<file path="src/rtl/decoder_bool.sv">
// decoder_bool: registered 3-to-8 one-hot decoder built from explicit minterm equations
module decoder_bool #(
  parameter logic ACTIVE_LOW = 1'b0
) (
  input  logic clk,
  input  logic rst,
  input  logic A,
  input  logic B,
  input  logic C,
  output logic d0,
  output logic d1,
  output logic d2,
  output logic d3,
  output logic d4,
  output logic d5,
  output logic d6,
  output logic d7
);
  logic na, nb, nc;
  logic [7:0] dec, q;
  assign na = ~A;
  assign nb = ~B;
  assign nc = ~C;
  assign dec[0] = nc & nb & na;
  assign dec[1] = nc & nb & A;
  assign dec[2] = nc & B & na;
  assign dec[3] = nc & B & A;
  assign dec[4] = C & nb & na;
  assign dec[5] = C & nb & A;
  assign dec[6] = C & B & na;
  assign dec[7] = C & B & A;
  always_ff @(posedge clk)
    q <= rst ? {8{ACTIVE_LOW}} : dec ^ {8{ACTIVE_LOW}};
  assign {d7, d6, d5, d4, d3, d2, d1, d0} = q;
endmodule

</file>
<file path="config.mk">
export PLATFORM = ihp-sg13g2
export DESIGN_NAME = decoder_bool
export DESIGN_NICKNAME = d
export VERILOG_FILES = /design/src/rtl/decoder_bool.sv
export SDC_FILE = /design/constraint.sdc
export NUM_CORES = 1
export LEC_CHECK = 0
export BUFFER_PORTS_ARGS = -buffer_cell sg13g2_buf_2
export CAP_MARGIN = 20
export CORE_AREA = 20 20 83 86
export DETAILED_ROUTE_END_ITERATION = 10
export DIE_AREA = 0 0 103 106
export PLACE_DENSITY = 0.31
export SLEW_MARGIN = 10
export SYNTH_ARGS = -nofsm -noshare
export SYNTH_HDL_FRONTEND = slang
export SYNTH_SLANG_ARGS = --single-unit
</file>
<file path="constraint.sdc">
create_clock -name clk -period 0.8 [get_ports clk]
set_input_delay 0.12 -clock clk [delete_from_list [all_inputs] [get_ports clk]]
set_output_delay 0.12 -clock clk [all_outputs]
set_load 0.03 [all_outputs]
</file>
==> results.cfg, run 1 <==
[grt]
metal4_usage_pct = 0
grt_pass1_wl_mm = 1.48
antenna_found_initial = 0
use_metal3_pct = 2.57
grt_use_total_pct = 1.47
metal2_usage_pct = 3.45
first_global_vias = 233
grt_max_degree = 6
grt.overflow.total = 0
grt_busiest_layer = Metal2

[outcome]
status = finished, final reports clean

[pwr]
p_leak_nw = 193
ir_drop_v = 0.00301
power_density_nw_per_um2 = 1080

[min_path]
hp-class = in2reg
hp-start = rst

[yosys]
synth-seq-cells = 8
synth_cell_types = 9
ys_seq_area_share_pct = 76.1
avgSynthCellArea_um2 = 24.5
yosys_warnings = 1
syn_inst = 21
syn-cell-area_um2 = 515

[timing]
tightest_slew_ns = 0.124
drv_fanout = 0
slew_headroom_pct = 95.0
hold_ws_ns = 0.114
finalCriticalPeriod_ns = 0.564
drv_slew = 0
rsz0062_at_grt = no
tns_ns = 0
finalSetupViolCount = 0
max_freq_mhz = 1770
final_hold_viol_count = 0
min_period_over_period_pct = 70.5

[layout]
area_delta_synth_final_pct = 36.3
regMostFlops = q
antenna_cells = 0
drive_gt1_share_pct = 39.5
fin_nets = 50
top_regs = q (8)
largest_reg_flops = 8

[placed_design]
place.gp.congestion = 0.490
dp_hpwl_um = 817
io_buffers = 12

[setup_path]
path_delay_family = flip-flops
worstSetupEndpointType = output port
worst-path-buf-inv = 1
cp_max_fo = 1
critPathLaunchType = flop
critPathSlowestCell = dfrbpq_1
required_ns = 0.68
crit_start = q[4]
cp.arrival_ns = 0.44
critPathMaxStageDelay_ns = 0.18
crit_chain = buf_2
worstSetupPathType = reg2out

[floorplan]
ios = 13
initial_core_util_pct = 13.7
die_area_um2 = 10900
die_h_um = 106
core-area_um2 = 3770
num_rows = 16
nWellTaps = 0
fp.dieW_um = 103

[run]
max_cap_viol_count = 0

[clocking]
clock_sinks = 8
clk_path_buf_depth = 2
path_clk_slew_ns = 0.05
cts_setup_buffers = 0
cts_buffers = 3
cts-root-buf = buf_2
holdBufCountCts = 0
htreeDepth = 1
cts_resized = 0
cts_tree = built

[routing]
firstDrtPassIters = 2
viasPerCell = 4.58
ant_nets = 0
wl_um = 956
first_iter_violations = 7
route.vias.total = 197
detail_route.wl_per_cell_um = 22.2
drcViolationCount = 0
==> cells in the final DEF, fill, tap and decap left out <==
| cell | instances |
|---|---|
| buf_2 | 15 |
| dfrbpq_1 | 8 |
| tiehi | 8 |
| nor2_1 | 3 |
| nor3_1 | 3 |
| nand2b_1 | 2 |
| nand2b_2 | 1 |
| nor3_2 | 1 |
| nor4_1 | 1 |
| nand2_1 | 1 |
==> Yosys cell counts <==
library cell | n | area (µm²)
dfrbpq_1 | 8 | 392
nor2_1 | 3 | 21.8
nor3_1 | 3 | 27.2
nand2b_1 | 2 | 18.1
nand2_1 | 1 | 7.26
nand2b_2 | 1 | 14.5
nor3_2 | 1 | 16.3
nor4_1 | 1 | 10.9
tiehi | 1 | 7.26
==> cell type report <==
cell class | instances | area (µm²)
tie cells | 8 | 58.1
clock buffers | 3 | 27.2
repair buffers | 12 | 109
multi-input cells | 12 | 116
fillers | 279 | 3070
flip-flops and latches | 8 | 392
==> per-stage QoR <==
stage	worst slack [ns]	instance area (µm²)	std cells	utilization, %	power (mW)
2_1_floorplan	0.388	566	28	-	0.583
3_3_place_gp	0.246	675	40	17.9	0.606
3_5_place_dp	0.243	675	40	17.9	0.605
4_1_cts	0.217	702	43	18.6	0.766
5_1_grt	0.188	702	43	18.6	0.793
6_report	0.236	702	43	18.6	0.755
==> path summary, 6_finish.rpt <==
| path | end | slack, ns | depth (start not counted) |
|---|---|---|---|
| worst max-delay path | d4 | 0.24 | 1 |
| worst min-delay path | q[6] | 0.11 | 2 |
==> kinds of logic (layout without fill, tap and decap cells) <==
logic type    Yosys count  count (layout)  synth area share (%)
flops                   8               8                  76.1
buf+inv                 0              15                     0
other cells             1               8                  1.41
simple gates           12              12                  22.5
==> metal layers <==
| layer | routed length [µm] | up-vias |
|---|---|---|
| Metal2 | 470 | 85 |
| Metal1 | - | 112 |
| Metal5 | 0 | - |
| Metal3 | 486 | 0 |
| Metal4 | 0 | 0 |
==> power by group <==
part	switching [mW]	total [mW]	internal [mW]
Combinational	0.0283	0.0444	0.0161
Clock	0.0840	0.158	0.0741
Sequential	0.00136	0.552	0.551
Total	0.114	0.755	0.641
(Power assumes the default switching activity.)
==> run 2: changes to the inputs <==
- ABC_AREA: default -> 1
==> run 2 against run 1 <==
Against the previous run: core utilization is 0.77 points higher; sequential power hardly changed; setup slack better by 0.0038 ns; critical path depth stayed put; wire length is 2.7% lower; total power is 0.39% lower; count of clock-buffer cells in the layout stayed put; synthesized cell count is 29% higher; clock power is 4% lower; die area stayed put; global-route usage is 0.096 points lower; fmax is 0.67% higher.
==> results.cfg, run 2 <==
[placed_design]
dp_hpwl_um = 804
io_buffers = 12
dp_slack_ns = 0.308
place.gp.congestion = 0.480

[min_path]
hp-class = in2reg

[yosys]
synth_cell_types = 7
synth_top_area_share_pct = 72.0
ys_seq_area_share_pct = 72.0
syn-cell-area_um2 = 544
synth-seq-cells = 8
avgSynthCellArea_um2 = 20.2
yosysTopAreaCell = dfrbpq_1
yosys_most_used_dff = dfrbpq_1
synthTopCellsByCount = 8 x dfrbpq_1, 8 x nor2_1, 4 x nand2_1
synth_area_leaders = dfrbpq_1 72%, nor2_1 11%, nand2_1 5.3%, inv_4 4.0%, nand2_2 4.0%
yosys_warnings = 1
syn_inst = 27

[clocking]
cts_tree = built
cts-root-buf = buf_2
cts_resized = 0
cts_buffers = 3
cts_setup_buffers = 0
clock_sinks = 8
holdBufCountCts = 0
clk_path_buf_depth = 2
htreeDepth = 1
path_clk_slew_ns = 0.04

[routing]
highest_layer = Metal3
ant_nets = 0
firstDrtPassIters = 1
wl_um = 930
metal4_length_um = 0
metal2_length_um = 463
drcViolationCount = 0
wl_metal3_um = 467
first_iter_violations = 0
viasPerCell = 3.96
detail_route.wl_per_cell_um = 19.0
route.vias.total = 194

[setup_path]
critPathLaunchType = flop
path_delay_family = flip-flops
cp_max_fo = 1
cp.arrival_ns = 0.44
worstSetupEndpointType = output port
worst-path-buf-inv = 1
critPathMaxStageDelay_ns = 0.18
critPathSlowestCell = dfrbpq_1
worstSetupPathType = reg2out
required_ns = 0.68
crit_chain = buf_2

[layout]
largest_reg_flops = 8
antenna_cells = 0
area_delta_synth_final_pct = 34.3
final_util_pct = 19.4
top_regs = q (8)
regMostFlops = q
layout_commonest_cell = buf_2
final_cell_mix = 15 x buf_2, 8 x nor2_1, 8 x dfrbpq_1, 8 x tiehi, 4 x nand2_1
fin_nets = 56
drive_gt1_share_pct = 42.9

[run]
max_cap_viol_count = 0

[timing]
tns_ns = 0
final_hold_viol_count = 0
max_freq_mhz = 1790
drv_slew = 0
min_period_over_period_pct = 70.0
drv_fanout = 0
finalSetupViolCount = 0
rsz0062_at_grt = no
slew_headroom_pct = 97.0
hold_ws_ns = 0.157
tightest_slew_ns = 0.0765
worst_slack_ns = 0.240
finalCriticalPeriod_ns = 0.560

[grt]
first_global_vias = 218
grt_use_total_pct = 1.38
antenna_found_initial = 0
grt.overflow.total = 0
grt_pass1_wl_mm = 1.42
grt_max_degree = 5

[floorplan]
ios = 13
nWellTaps = 0
initial_core_util_pct = 14.4
die_area_um2 = 10900
core-area_um2 = 3770
die_h_um = 106
num_rows = 16
fp.dieW_um = 103

[pwr]
ir_drop_v = 0.000877
power_density_nw_per_um2 = 1030
p_leak_nw = 191
total_power_mw = 0.752

[outcome]
status = finished, final reports clean
-- run 2: per-stage QoR --
step | instance area (µm²) | instances
detailed placement | 704 | 46
floorplan | 595 | 34
global placement | 704 | 46
global route | 731 | 49
CTS | 731 | 49
finish | 731 | 49
-- run 2: final timing paths --
kind / slack (ns) / endpoint / depth (start not counted) / startpoint
setup / recovery: 0.24 / d5 / 1 / q[5]
hold / removal: 0.16 / q[3] / 3 / B
-- run 2: cells by family (layout without fill, tap and decap cells) --
| family | after synthesis | in the layout | synth area share (%) |
|---|---|---|---|
| buf+inv | 4 | 19 | 6.67 |
| flops | 8 | 8 | 72.0 |
| other cells | 1 | 8 | 1.33 |
| simple gates | 14 | 14 | 20.0 |
-- run 2: layer usage --
metal / vias up / track usage, %
Metal1: 121 / -
Metal2: 73 / 3.26
Metal4: 0 / 0
Metal5: - / 0
Metal3: 0 / 2.37
-- run 2: where the power goes --
| group | switching, mW | total (mW) | internal, mW |
|---|---|---|---|
| Clock | 0.0776 | 0.152 | 0.0739 |
| Sequential | 0.00140 | 0.553 | 0.551 |
| Combinational | 0.0318 | 0.0476 | 0.0158 |
-- run 2: area by class of cell --
cell class,count,area (µm²)
Clock buffer,3,27.2
Fill cell,280,3040
Inverter,4,36.3
Multi-Input combinational cell,14,109
Sequential cell,8,392
Tie cell,8,58.1
Timing Repair Buffer,12,109
